**src/rtl/trg_sci_pkt_gen_if.sv**
```systemverilog
// Signal bundle between the trigger logic / readout side and the science packet generator.
interface trg_sci_pkt_gen_if #(
    parameter int N_MODES = 6,
    parameter int FIFO_AW = 8
);
    logic [8*N_MODES-1:0] trg_mode_in;
    logic [15:0]          hit_sig_stus_in;
    logic [15:0]          eff_trg_cnt_in;
    logic [23:0]          trg_busy_time_cnt_in;
    logic                 coincid_trg_in;
    logic                 fifo_rd_in;
    logic [7:0]           fifo_data_out;
    logic                 fifo_empty_out;
    logic [FIFO_AW:0]     fifo_level_out;
    logic                 busy_out;
    logic [15:0]          seq_cnt_out;
    logic [15:0]          drop_cnt_out;

    modport master (
        output trg_mode_in, hit_sig_stus_in, eff_trg_cnt_in, trg_busy_time_cnt_in,
               coincid_trg_in, fifo_rd_in,
        input  fifo_data_out, fifo_empty_out, fifo_level_out, busy_out,
               seq_cnt_out, drop_cnt_out
    );

    modport slave (
        input  trg_mode_in, hit_sig_stus_in, eff_trg_cnt_in, trg_busy_time_cnt_in,
               coincid_trg_in, fifo_rd_in,
        output fifo_data_out, fifo_empty_out, fifo_level_out, busy_out,
               seq_cnt_out, drop_cnt_out
    );
endinterface

```
**src/rtl/trg_sci_pkt_gen.sv**
```systemverilog
// Trigger science-data packetiser: snapshots trigger fields into a 15-byte CRC-16 packet
// and stores it whole into an internal byte FIFO, dropping triggers that do not fit.
module trg_sci_pkt_gen #(
    parameter int          N_MODES  = 6,
    parameter int          FIFO_AW  = 8,
    parameter logic [15:0] HEADER   = 16'hEB90,
    parameter logic [15:0] CRC_INIT = 16'hFFFF
) (
    input  logic              clk_in,
    input  logic              rst_in,
    trg_sci_pkt_gen_if.slave  bus
);
    localparam int               DEPTH    = 1 << FIFO_AW;
    localparam logic [FIFO_AW:0] DEPTH_LV = {1'b1, {FIFO_AW{1'b0}}};
    localparam logic [FIFO_AW-1:0] PTR_ONE = {{(FIFO_AW-1){1'b0}}, 1'b1};
    localparam logic [FIFO_AW:0]   LVL_ONE = {{FIFO_AW{1'b0}}, 1'b1};

    localparam logic [1:0] ST_IDLE   = 2'd0;
    localparam logic [1:0] ST_WRITE  = 2'd1;
    localparam logic [1:0] ST_CRC_HI = 2'd2;
    localparam logic [1:0] ST_CRC_LO = 2'd3;

    function automatic logic [15:0] crc16_byte(input logic [15:0] crc, input logic [7:0] data);
        logic [15:0] c;
        c = crc;
        for (int b = 7; b >= 0; b--) begin
            if (c[15] ^ data[b]) begin
                c = {c[14:0], 1'b0} ^ 16'h1021;
            end else begin
                c = {c[14:0], 1'b0};
            end
        end
        return c;
    endfunction

    logic [1:0]          state_q;
    logic [3:0]          byte_idx_q;
    logic [15:0]         crc_q;
    logic [15:0]         sel_q, sel_d;
    logic [15:0]         seq_q, drop_q;
    logic [15:0]         cap_seq_q, cap_sel_q, cap_hit_q, cap_eff_q;
    logic [23:0]         cap_busy_q;
    logic [7:0]          mem_q [DEPTH];
    logic [FIFO_AW-1:0]  wr_ptr_q, rd_ptr_q;
    logic [FIFO_AW:0]    level_q, level_d, free_s;
    logic [7:0]          data_q;
    logic                space_ok_s, drop_inc_s, wr_en_s, rd_en_s;
    logic [7:0]          pkt_byte_s, wr_byte_s;

    // Priority mode select: lowest enabled index wins
    always_comb begin
        sel_d = 16'h0000;
        for (int i = N_MODES - 1; i >= 0; i--) begin
            if (bus.trg_mode_in[8*i+6 +: 2] == 2'b01) begin
                sel_d = {8'h80 >> i, bus.trg_mode_in[8*i +: 8]};
            end else begin
                sel_d = sel_d;
            end
        end
    end

    // Space check and drop decision
    always_comb begin
        free_s     = DEPTH_LV - level_q;
        space_ok_s = ({{(31-FIFO_AW){1'b0}}, free_s} >= 32'd15);
        drop_inc_s = bus.coincid_trg_in && ((state_q != ST_IDLE) || !space_ok_s);
    end

    // Packet byte selection for the WRITE phase
    always_comb begin
        case (byte_idx_q)
            4'd0:    pkt_byte_s = HEADER[15:8];
            4'd1:    pkt_byte_s = HEADER[7:0];
            4'd2:    pkt_byte_s = cap_seq_q[15:8];
            4'd3:    pkt_byte_s = cap_seq_q[7:0];
            4'd4:    pkt_byte_s = cap_sel_q[15:8];
            4'd5:    pkt_byte_s = cap_sel_q[7:0];
            4'd6:    pkt_byte_s = cap_hit_q[15:8];
            4'd7:    pkt_byte_s = cap_hit_q[7:0];
            4'd8:    pkt_byte_s = cap_eff_q[15:8];
            4'd9:    pkt_byte_s = cap_eff_q[7:0];
            4'd10:   pkt_byte_s = cap_busy_q[23:16];
            4'd11:   pkt_byte_s = cap_busy_q[15:8];
            4'd12:   pkt_byte_s = cap_busy_q[7:0];
            default: pkt_byte_s = 8'h00;
        endcase
    end

    // FIFO write port driven by the FSM state
    always_comb begin
        wr_en_s   = 1'b0;
        wr_byte_s = 8'h00;
        case (state_q)
            ST_WRITE:  begin wr_en_s = 1'b1; wr_byte_s = pkt_byte_s;  end
            ST_CRC_HI: begin wr_en_s = 1'b1; wr_byte_s = crc_q[15:8]; end
            ST_CRC_LO: begin wr_en_s = 1'b1; wr_byte_s = crc_q[7:0];  end
            default:   begin wr_en_s = 1'b0; wr_byte_s = 8'h00;       end
        endcase
    end

    // FIFO read qualification and level update
    always_comb begin
        rd_en_s = bus.fifo_rd_in && (level_q != {(FIFO_AW+1){1'b0}});
        case ({wr_en_s, rd_en_s})
            2'b10:   level_d = level_q + LVL_ONE;
            2'b01:   level_d = level_q - LVL_ONE;
            default: level_d = level_q;
        endcase
    end

    // Packet FSM, field capture, CRC accumulation and counters
    always_ff @(posedge clk_in or posedge rst_in) begin
        if (rst_in) begin
            state_q    <= ST_IDLE;
            byte_idx_q <= 4'd0;
            crc_q      <= 16'h0000;
            sel_q      <= 16'h0000;
            seq_q      <= 16'h0000;
            drop_q     <= 16'h0000;
            cap_seq_q  <= 16'h0000;
            cap_sel_q  <= 16'h0000;
            cap_hit_q  <= 16'h0000;
            cap_eff_q  <= 16'h0000;
            cap_busy_q <= 24'h000000;
        end else begin
            sel_q <= sel_d;
            if (drop_inc_s && (drop_q != 16'hFFFF)) begin
                drop_q <= drop_q + 16'd1;
            end
            case (state_q)
                ST_IDLE: begin
                    if (bus.coincid_trg_in && space_ok_s) begin
                        cap_seq_q  <= seq_q;
                        cap_sel_q  <= sel_q;
                        cap_hit_q  <= bus.hit_sig_stus_in;
                        cap_eff_q  <= bus.eff_trg_cnt_in;
                        cap_busy_q <= bus.trg_busy_time_cnt_in;
                        seq_q      <= seq_q + 16'd1;
                        crc_q      <= CRC_INIT;
                        byte_idx_q <= 4'd0;
                        state_q    <= ST_WRITE;
                    end
                end
                ST_WRITE: begin
                    // Header bytes are outside CRC coverage
                    if (byte_idx_q >= 4'd2) begin
                        crc_q <= crc16_byte(crc_q, pkt_byte_s);
                    end
                    if (byte_idx_q == 4'd12) begin
                        state_q <= ST_CRC_HI;
                    end else begin
                        byte_idx_q <= byte_idx_q + 4'd1;
                    end
                end
                ST_CRC_HI: state_q <= ST_CRC_LO;
                ST_CRC_LO: state_q <= ST_IDLE;
                default:   state_q <= ST_IDLE;
            endcase
        end
    end

    // FIFO pointers, level and registered read data
    always_ff @(posedge clk_in or posedge rst_in) begin
        if (rst_in) begin
            wr_ptr_q <= {FIFO_AW{1'b0}};
            rd_ptr_q <= {FIFO_AW{1'b0}};
            level_q  <= {(FIFO_AW+1){1'b0}};
            data_q   <= 8'h00;
        end else begin
            level_q <= level_d;
            if (wr_en_s) begin
                wr_ptr_q <= wr_ptr_q + PTR_ONE;
            end
            if (rd_en_s) begin
                rd_ptr_q <= rd_ptr_q + PTR_ONE;
                data_q   <= mem_q[rd_ptr_q];
            end
        end
    end

    // FIFO storage array
    always_ff @(posedge clk_in) begin
        if (wr_en_s) begin
            mem_q[wr_ptr_q] <= wr_byte_s;
        end
    end

    assign bus.fifo_data_out  = data_q;
    assign bus.fifo_empty_out = (level_q == {(FIFO_AW+1){1'b0}});
    assign bus.fifo_level_out = level_q;
    assign bus.busy_out       = (state_q != ST_IDLE);
    assign bus.seq_cnt_out    = seq_q;
    assign bus.drop_cnt_out   = drop_q;
endmodule

```
**src/flat_wrapper.sv**
```systemverilog
// flat-port wrapper written by rule: the top's interface ports become plain ports
module trg_sci_pkt_gen_flat 
#(
    parameter int          N_MODES  = 6,
    parameter int          FIFO_AW  = 8,
    parameter logic [15:0] HEADER   = 16'hEB90,
    parameter logic [15:0] CRC_INIT = 16'hFFFF
)
  (clk_in, rst_in, bus_trg_mode_in, bus_hit_sig_stus_in, bus_eff_trg_cnt_in, bus_trg_busy_time_cnt_in, bus_coincid_trg_in, bus_fifo_rd_in, bus_fifo_data_out, bus_fifo_empty_out, bus_fifo_level_out, bus_busy_out, bus_seq_cnt_out, bus_drop_cnt_out);
  trg_sci_pkt_gen_if #(.N_MODES(N_MODES), .FIFO_AW(FIFO_AW)) bus_i ();
  input  logic clk_in;
  input  logic rst_in;
  input wire logic [$bits(bus_i.trg_mode_in)-1:0] bus_trg_mode_in;
  input wire logic [$bits(bus_i.hit_sig_stus_in)-1:0] bus_hit_sig_stus_in;
  input wire logic [$bits(bus_i.eff_trg_cnt_in)-1:0] bus_eff_trg_cnt_in;
  input wire logic [$bits(bus_i.trg_busy_time_cnt_in)-1:0] bus_trg_busy_time_cnt_in;
  input wire logic [$bits(bus_i.coincid_trg_in)-1:0] bus_coincid_trg_in;
  input wire logic [$bits(bus_i.fifo_rd_in)-1:0] bus_fifo_rd_in;
  output wire logic [$bits(bus_i.fifo_data_out)-1:0] bus_fifo_data_out;
  output wire logic [$bits(bus_i.fifo_empty_out)-1:0] bus_fifo_empty_out;
  output wire logic [$bits(bus_i.fifo_level_out)-1:0] bus_fifo_level_out;
  output wire logic [$bits(bus_i.busy_out)-1:0] bus_busy_out;
  output wire logic [$bits(bus_i.seq_cnt_out)-1:0] bus_seq_cnt_out;
  output wire logic [$bits(bus_i.drop_cnt_out)-1:0] bus_drop_cnt_out;
  assign bus_i.trg_mode_in = bus_trg_mode_in;
  assign bus_i.hit_sig_stus_in = bus_hit_sig_stus_in;
  assign bus_i.eff_trg_cnt_in = bus_eff_trg_cnt_in;
  assign bus_i.trg_busy_time_cnt_in = bus_trg_busy_time_cnt_in;
  assign bus_i.coincid_trg_in = bus_coincid_trg_in;
  assign bus_i.fifo_rd_in = bus_fifo_rd_in;
  assign bus_fifo_data_out = bus_i.fifo_data_out;
  assign bus_fifo_empty_out = bus_i.fifo_empty_out;
  assign bus_fifo_level_out = bus_i.fifo_level_out;
  assign bus_busy_out = bus_i.busy_out;
  assign bus_seq_cnt_out = bus_i.seq_cnt_out;
  assign bus_drop_cnt_out = bus_i.drop_cnt_out;
  trg_sci_pkt_gen #(.N_MODES(N_MODES), .FIFO_AW(FIFO_AW), .HEADER(HEADER), .CRC_INIT(CRC_INIT)) u_core (.clk_in(clk_in), .rst_in(rst_in), .bus(bus_i));
endmodule
```
**config.mk**
```make
export PLATFORM = asap7
export DESIGN_NAME = trg_sci_pkt_gen_flat
export DESIGN_NICKNAME = d
export VERILOG_FILES = /design/src/rtl/trg_sci_pkt_gen_if.sv /design/src/rtl/trg_sci_pkt_gen.sv /design/src/flat_wrapper.sv
export SDC_FILE = /design/constraint.sdc
export NUM_CORES = 2
export LEC_CHECK = 0
export BUFFER_PORTS_ARGS = -buffer_cell BUFx2_ASAP7_75t_R
export CORE_MARGIN = 1.5
export CORE_UTILIZATION = 60
export CORNER = WC
export DETAILED_ROUTE_END_ITERATION = 10
export PLACE_DENSITY = 0.87
export SLEW_MARGIN = 40
export SYNTH_ARGS = -nofsm -noshare
export SYNTH_HDL_FRONTEND = slang
export SYNTH_SLANG_ARGS = --single-unit
```
**constraint.sdc**
```tcl
# times in ps, capacitances in fF
create_clock -name clk_in -period 1390 [get_ports clk_in]
set_clock_uncertainty 10 [all_clocks]
set_input_delay 278 -clock clk_in [delete_from_list [all_inputs] [get_ports clk_in]]
set_output_delay 278 -clock clk_in [all_outputs]
set_load 0.5 [all_outputs]
```
### After elaboration in Yosys (flattened, before gate mapping)

Memories as Yosys holds them, arrays and structs flattened. A register that Yosys moved wholly into a read port is not among the register bits.
Cells that the tools add are included.

* register bits after elaboration: 183
* RAM bits: 2048
* memories kept: 1

Memories
* u_core.mem_q: words 256, bits a word 8, rd ports 1, clocked after Yosys merged registers in 1, wr ports 1, RTL line trg_sci_pkt_gen.sv:43 `logic [7:0] mem_q [DEPTH];`

* bitwise gates (word level): 16
* eq/ne operators: 28
* add/sub/neg operators: 8
* reduce and logical (&&, ||, !) cells: 18
* multiplexer cells: 43
* $lt $le $gt $ge: 2

Operators with widths (number)
* two-way mux 16 bit: 17
* two-way mux 13 bit: 9
* case mux 8 bit (13 select lines): 1
* adder 16 x 1 -> 16 bit, second input constant: 2
* case mux 16 bit (2 select lines): 1
* inverter 3 bit: 8
* case mux 8 bit (3 select lines): 1
* equality test 4 bit, second input constant: 5
* case mux 9 bit (2 select lines): 1
* adder 8 x 1 -> 8 bit, second input constant: 2
* equality test 2 x 1 -> 1 bit, second input constant: 8
* equality test 4 x 3 -> 1 bit, second input constant: 4
* != test 16 bit, second input constant: 1
* two-way mux 15 bit: 1
* two-way mux 14 bit: 1
* two-way mux 12 bit: 1
* two-way mux 11 bit: 1
* adder 9 x 1 -> 9 bit, second input constant: 1
* >= comparator 9 x 4 -> 1 bit, second input constant: 1
* zero test 9 bit: 1
* nonzero test 9 bit: 1
* subtractor 9 x 1 -> 9 bit, second input constant: 1
* subtractor 9 bit, first input constant: 1
* equality test 4 x 2 -> 1 bit, second input constant: 2
* 21 further kinds: 43

### Logic depth before layout (Yosys ltp)

* word-level depth: 34
* depth in mapped cells: 12
* gate-level depth less buffers: 9

### Worst setup path after synthesis

Ideal clock, no wire load.

* path type: input port to flip-flop
* from: input port bus_fifo_rd_in
* to: register u_core.level_q[8], in the netlist u_core.bus.fifo_level_out[8]
* slack: 690.4 ps
* stages on the path: 8
* required time: 1345.8 ps
* arrival: 655.4 ps
* cell sequence: INVx1 OR3x1 INVx1 FAx1 OA21x2 OR5x1 AND2x2 XNOR2x2

* word-level cells in the longest chain between the ends: 3

Ends and longest elaborated chain
* start, declared: RTL line flat_wrapper.sv:18 `input wire logic [$bits(bus_i.fifo_rd_in)-1:0] bus_fifo_rd_in;`
* logical AND 1 bit *: RTL line trg_sci_pkt_gen.sv:103 `rd_en_s = bus.fifo_rd_in && (level_q != {(FIFO_AW+1){1'b0}});`
* equality test 2 x 1 -> 1 bit / equality test 2 bit (equally long branches): RTL line trg_sci_pkt_gen.sv:104 `case ({wr_en_s, rd_en_s})`
* case mux 9 bit (2 select lines) / nonzero test 2 bit (equally long branches)
* end signal, assigned: RTL line trg_sci_pkt_gen.sv:167 `level_q <= {(FIFO_AW+1){1'b0}};`
* end signal, assigned: RTL line trg_sci_pkt_gen.sv:170 `level_q <= level_d;`
* end, declared: RTL line trg_sci_pkt_gen.sv:45 `logic [FIFO_AW:0] level_q, level_d, free_s;`

Mark *: on every way between the ends. The rest lies on a longest branch, timed or not.
A chain may end at the register's enable or synchronous reset.

### Worst setup path in the final report

* from: register u_core.state_q[1]
* to: memory u_core.mem_q[134][2]

* word-level cells in the longest chain between the ends: 5

Ends and longest elaborated chain
* start, declared: RTL line trg_sci_pkt_gen.sv:36 `logic [1:0] state_q;`
* start signal, assigned: RTL line trg_sci_pkt_gen.sv:114 `state_q <= ST_IDLE;`
* start signal, assigned: RTL line trg_sci_pkt_gen.sv:141 `state_q <= ST_WRITE;`
* start signal, assigned: RTL line trg_sci_pkt_gen.sv:150 `state_q <= ST_CRC_HI;`
* equality test 2 bit / equality test 2 x 1 -> 1 bit (equally long branches): RTL line trg_sci_pkt_gen.sv:93 `case (state_q)`
* OR reduction 3 bit (no line)
* two-way mux 1 bit: RTL line trg_sci_pkt_gen.sv:93
* two-way mux 1 bit: RTL line trg_sci_pkt_gen.sv:183 `if (wr_en_s) begin`
* two-way mux 1 bit (implied by the code): RTL line trg_sci_pkt_gen.sv:184 `mem_q[wr_ptr_q] <= wr_byte_s;`
* end, declared: RTL line trg_sci_pkt_gen.sv:43

Several ways; a longest one is shown, not always the timed one.

==> summary.txt <==
Status
  • Status: finished clean

Clock network
  • Latest clock arrival within the worst-skew pair: between 150 and 200 ps
  • Post-CTS Hold Fix Bufs: 0
  • PostCTS Resize Cnt: 0
  • CTS max path bufs: 3
  • CTS H-Tree Depth: 3
  • Clock tree sinks: 2233
  • Post CTS Setup Buffer Count: 0
  • Root buffer cell: BUFx16f
  • CTS tree: built
  • Worst-path clk slew: between 20 and 25 ps
  • TritonCTS buffer count: approximately 120

Global routing
  • First-pass GRT wire length: 56300 microns
  • GR peak layer: M2
  • Vias in the first global route: 99485
  • Gr ovfl total: 0
  • Total GRT Usage: 0.151
  • GR M3 Demand/Resource: 0.320
  • M4 Resource Use GR: 0.0412
  • Largest net degree at the start of global routing: 100
  • M2 Track Usage GR: 0.344

Routing
  • Via/cell ratio: 8.90
  • Post-route ant nets: 0
  • Remaining DRCs: 0
  • Post-DR wirelength/cell: roughly 3 microns
  • Drt first pass iters: 6
  • Routed M3 length: 19400 microns
  • DR WL M4: 6490 microns
  • Iteration-0 DRC Markers: between 3000 and 4000
  • DRT M2 WL: 11600 microns
  • Total Wirelength: 38400 microns
  • DR vias: 114300

Power and ir drop
  • Static leakage: 22500 nW
  • Sw Share: 0.381
  • VDD IR max: 2.86 mV
  • Logic gate share of total power: 0.512
  • Reg power frac: 0.303
  • Pint: 4.64 mW
  • Pwr Density: roughly 4500 nW/um^2
  • Clock power share: 0.185
  • Sw power: 2.86 mW

Layout
  • Synthesis-to-layout area growth: 7.55%
  • Fin cells: 12844
  • Inserted Diodes: 0
  • Final nets: 12286
  • Share of cells above drive strength 1: 0.365
  • Finished Core Util: 0.648

Job
  • Max-cap viol count: 0

Hold path
  • HP Class: reg -> reg

Place
  • RD Place Congestion: between 0.5 and 0.6
  • Buffers on Ports: between 150 and 200
  • Dpl cells: about 13000
  • Placed wire-length estimate: 24900 microns

Setup path
  • CP endpoint kind: flip-flop
  • CP startpoint kind: flip-flop
  • Crit-path max FO: 24
  • Kind of critical path: reg -> reg
  • CP required: 1500 ps
  • Arrival time at the worst endpoint: 1082 ps

Synthesis
  • Post-Synthesis Cells: 12148
  • Post-synth top area share: 0.384
  • List of most frequent post-synthesis cells: NAND2x1, OA21x2, DFFHQNx1, AO21x1, INVx1
  • Most frequent cell after synthesis: NAND2x1
  • Largest family of logic cells by synthesized area: compound AO/OA/AOI/OAI gates
  • Sequential area share after synthesis: 0.429
  • Mapped cell area: 1550 sq um
  • Biggest area consumer among synthesized cells: DFFHQNx1
  • Area contributors post-synth: DFFHQNx1, OA21x2, NAND2x1
  • Xor/xnor share of the synthesized area: 0.00580
  • Async SR Flop Fraction: 0.0828
  • Adder-cell share of the synthesized area: 0.000131
  • Synth Register Bits: 2233
  • Post-synth top flop: DFFHQNx1
  • YS warnings: 1
  • Simple-Gate Fraction of Synth Area: 0.176
  • Syn_area_per_cell: 0.128 sq um
  • Count of cell types in the netlist: 47
  • Compound-cell area share of the yosys netlist: 0.304

STA
  • Final hold vios: 0
  • Unrepaired setup endpoints after global routing: no
  • Fin Setup TNS: 0 ps
  • Max-slew headroom: 0.350
  • Worst-Margin Slew: 208 ps
  • Final min period: about 970 ps
  • Pins Over Slew Limit: 0
  • Final-report setup violation count: 0
  • Max Freq: 1030 MHz
  • Final period util: 0.699
  • Hold slack: 79.6 ps

Floorplan
  • Die Wd: between 50 and 60 microns
  • CORE AREA: between 2000 and 3000 sq um
  • Cell row count: 188
  • Die area: 2910 sq um
  • Chip height: roughly 54 microns
  • Initial Utilization: 0.602
  • IO Pins: about 160
-- layer usage --
metal,part of all wire,vias to the layer above
M7,0.00075,-
M6,0.0013,9
M5,0.023,37
M4,0.17,768
M3,0.50,10497
M2,0.30,62101
M1,-,40888
-- cell type report --
cell class | instances | area [sq um]
clock inverters | 36 | 4.23
fillers | 10856 | 910
repair buffers | 838 | 106
tie cells | 185 | 8.09
clock buffers | 182 | 66.3
well taps | 566 | 16.5
flip-flops and latches | 2233 | 667
multi-input cells | 7684 | 755
inverters | 1120 | 49.3
-- stage by stage --
step / power (mW) / area [sq um] / worst slack [ps]
2_1_floorplan: 5.22 / 1560 / 211
3_3_place_gp: 5.64 / 1530 / 452
3_5_place_dp: 5.88 / 1580 / 440
4_1_cts: 7.23 / 1650 / 430
5_1_grt: 7.66 / 1670 / 397
6_report: 7.52 / 1670 / 418
-- worst paths after layout --
kind / startpoint / end / slack, ps / depth (start not counted)
max in group asynchronous: rst_in / u_core.cap_hit_q[7] / 1028 / 6
hold reg to reg: u_core.cap_sel_q[10] / u_core.cap_sel_q[10] / 80 / 1
hold / removal: u_core.cap_sel_q[10] / u_core.cap_sel_q[10] / 80 / 1
setup / recovery: u_core.state_q[1] / u_core.mem_q[134][2] / 418 / 13
setup reg to reg: u_core.state_q[1] / u_core.mem_q[134][2] / 418 / 13
min in group asynchronous: rst_in / u_core.bus.fifo_level_out[6] / 120 / 2
-- layout by cell type (no fill, tap or decap), types with 31 or more instances in the layout --
cell type    count
OR5x1           74
OR4x1          120
NOR2x1          56
BUFx3          339
BUFx24         130
BUFx2          212
OA33x2          31
BUFx6f          67
DFFASRHQNx1    185
AND2x2          56
OA211x2       1031
DFFHQNx1      2048
NAND2x1       2415
INVx1         1108
BUFx5           66
TIEHIx1        185
BUFx16f         97
AO221x1         41
OA21x2        2171
OR3x1          189
AND3x1          97
AO21x1        1170
XNOR2x2         52
-- worst max-delay path, cell delays in order (launching register included) --
cell and delay (ps):
DFFASRHQNx1 113, BUFx3 47, BUFx3 35, BUFx3 37, AND2x2 75, INVx1 101, AND3x1 69, AND2x2 108
BUFx3 114, NAND2x1 57, BUFx3 53, BUFx3 42, NAND2x1 19, OA21x2 35
-- power by group through the flow --
stage | registers (mW) | clock network [mW] | logic, mW
2_1_floorplan | 2.29 | 0 | 2.93
3_3_place_gp | 2.32 | 0 | 3.32
3_5_place_dp | 2.33 | 0 | 3.55
4_1_cts | 2.28 | 1.38 | 3.57
5_1_grt | 2.29 | 1.43 | 3.94
6_report | 2.28 | 1.39 | 3.85
-- flip-flops by register name, summed over array words and instances (netlist names) --
register                   flops
u_core.bus.fifo_data_out       8
u_core.state_q                 2
u_core.bus.drop_cnt_out       16
u_core.byte_idx_q              4
u_core.mem_q                2048
u_core.wr_ptr_q                8
u_core.cap_eff_q              16
u_core.cap_hit_q              16
u_core.sel_q                  13
u_core.bus.fifo_level_out      9
u_core.bus.seq_cnt_out        16
u_core.rd_ptr_q                8
u_core.cap_seq_q              16
u_core.crc_q                  16
u_core.cap_busy_q             24
u_core.cap_sel_q              13
-- cell families (layout without fill, tap and decap cells) --
family	Yosys count	after routing
compound gates	4564	4564
simple gates	3063	3063
flops	2233	2233
buf+inv	2230	2176
xor+xnor	56	56
fa+ha+maj	1	1
other cells	1	185
Note: power is estimated with default switching activity, not from simulation.
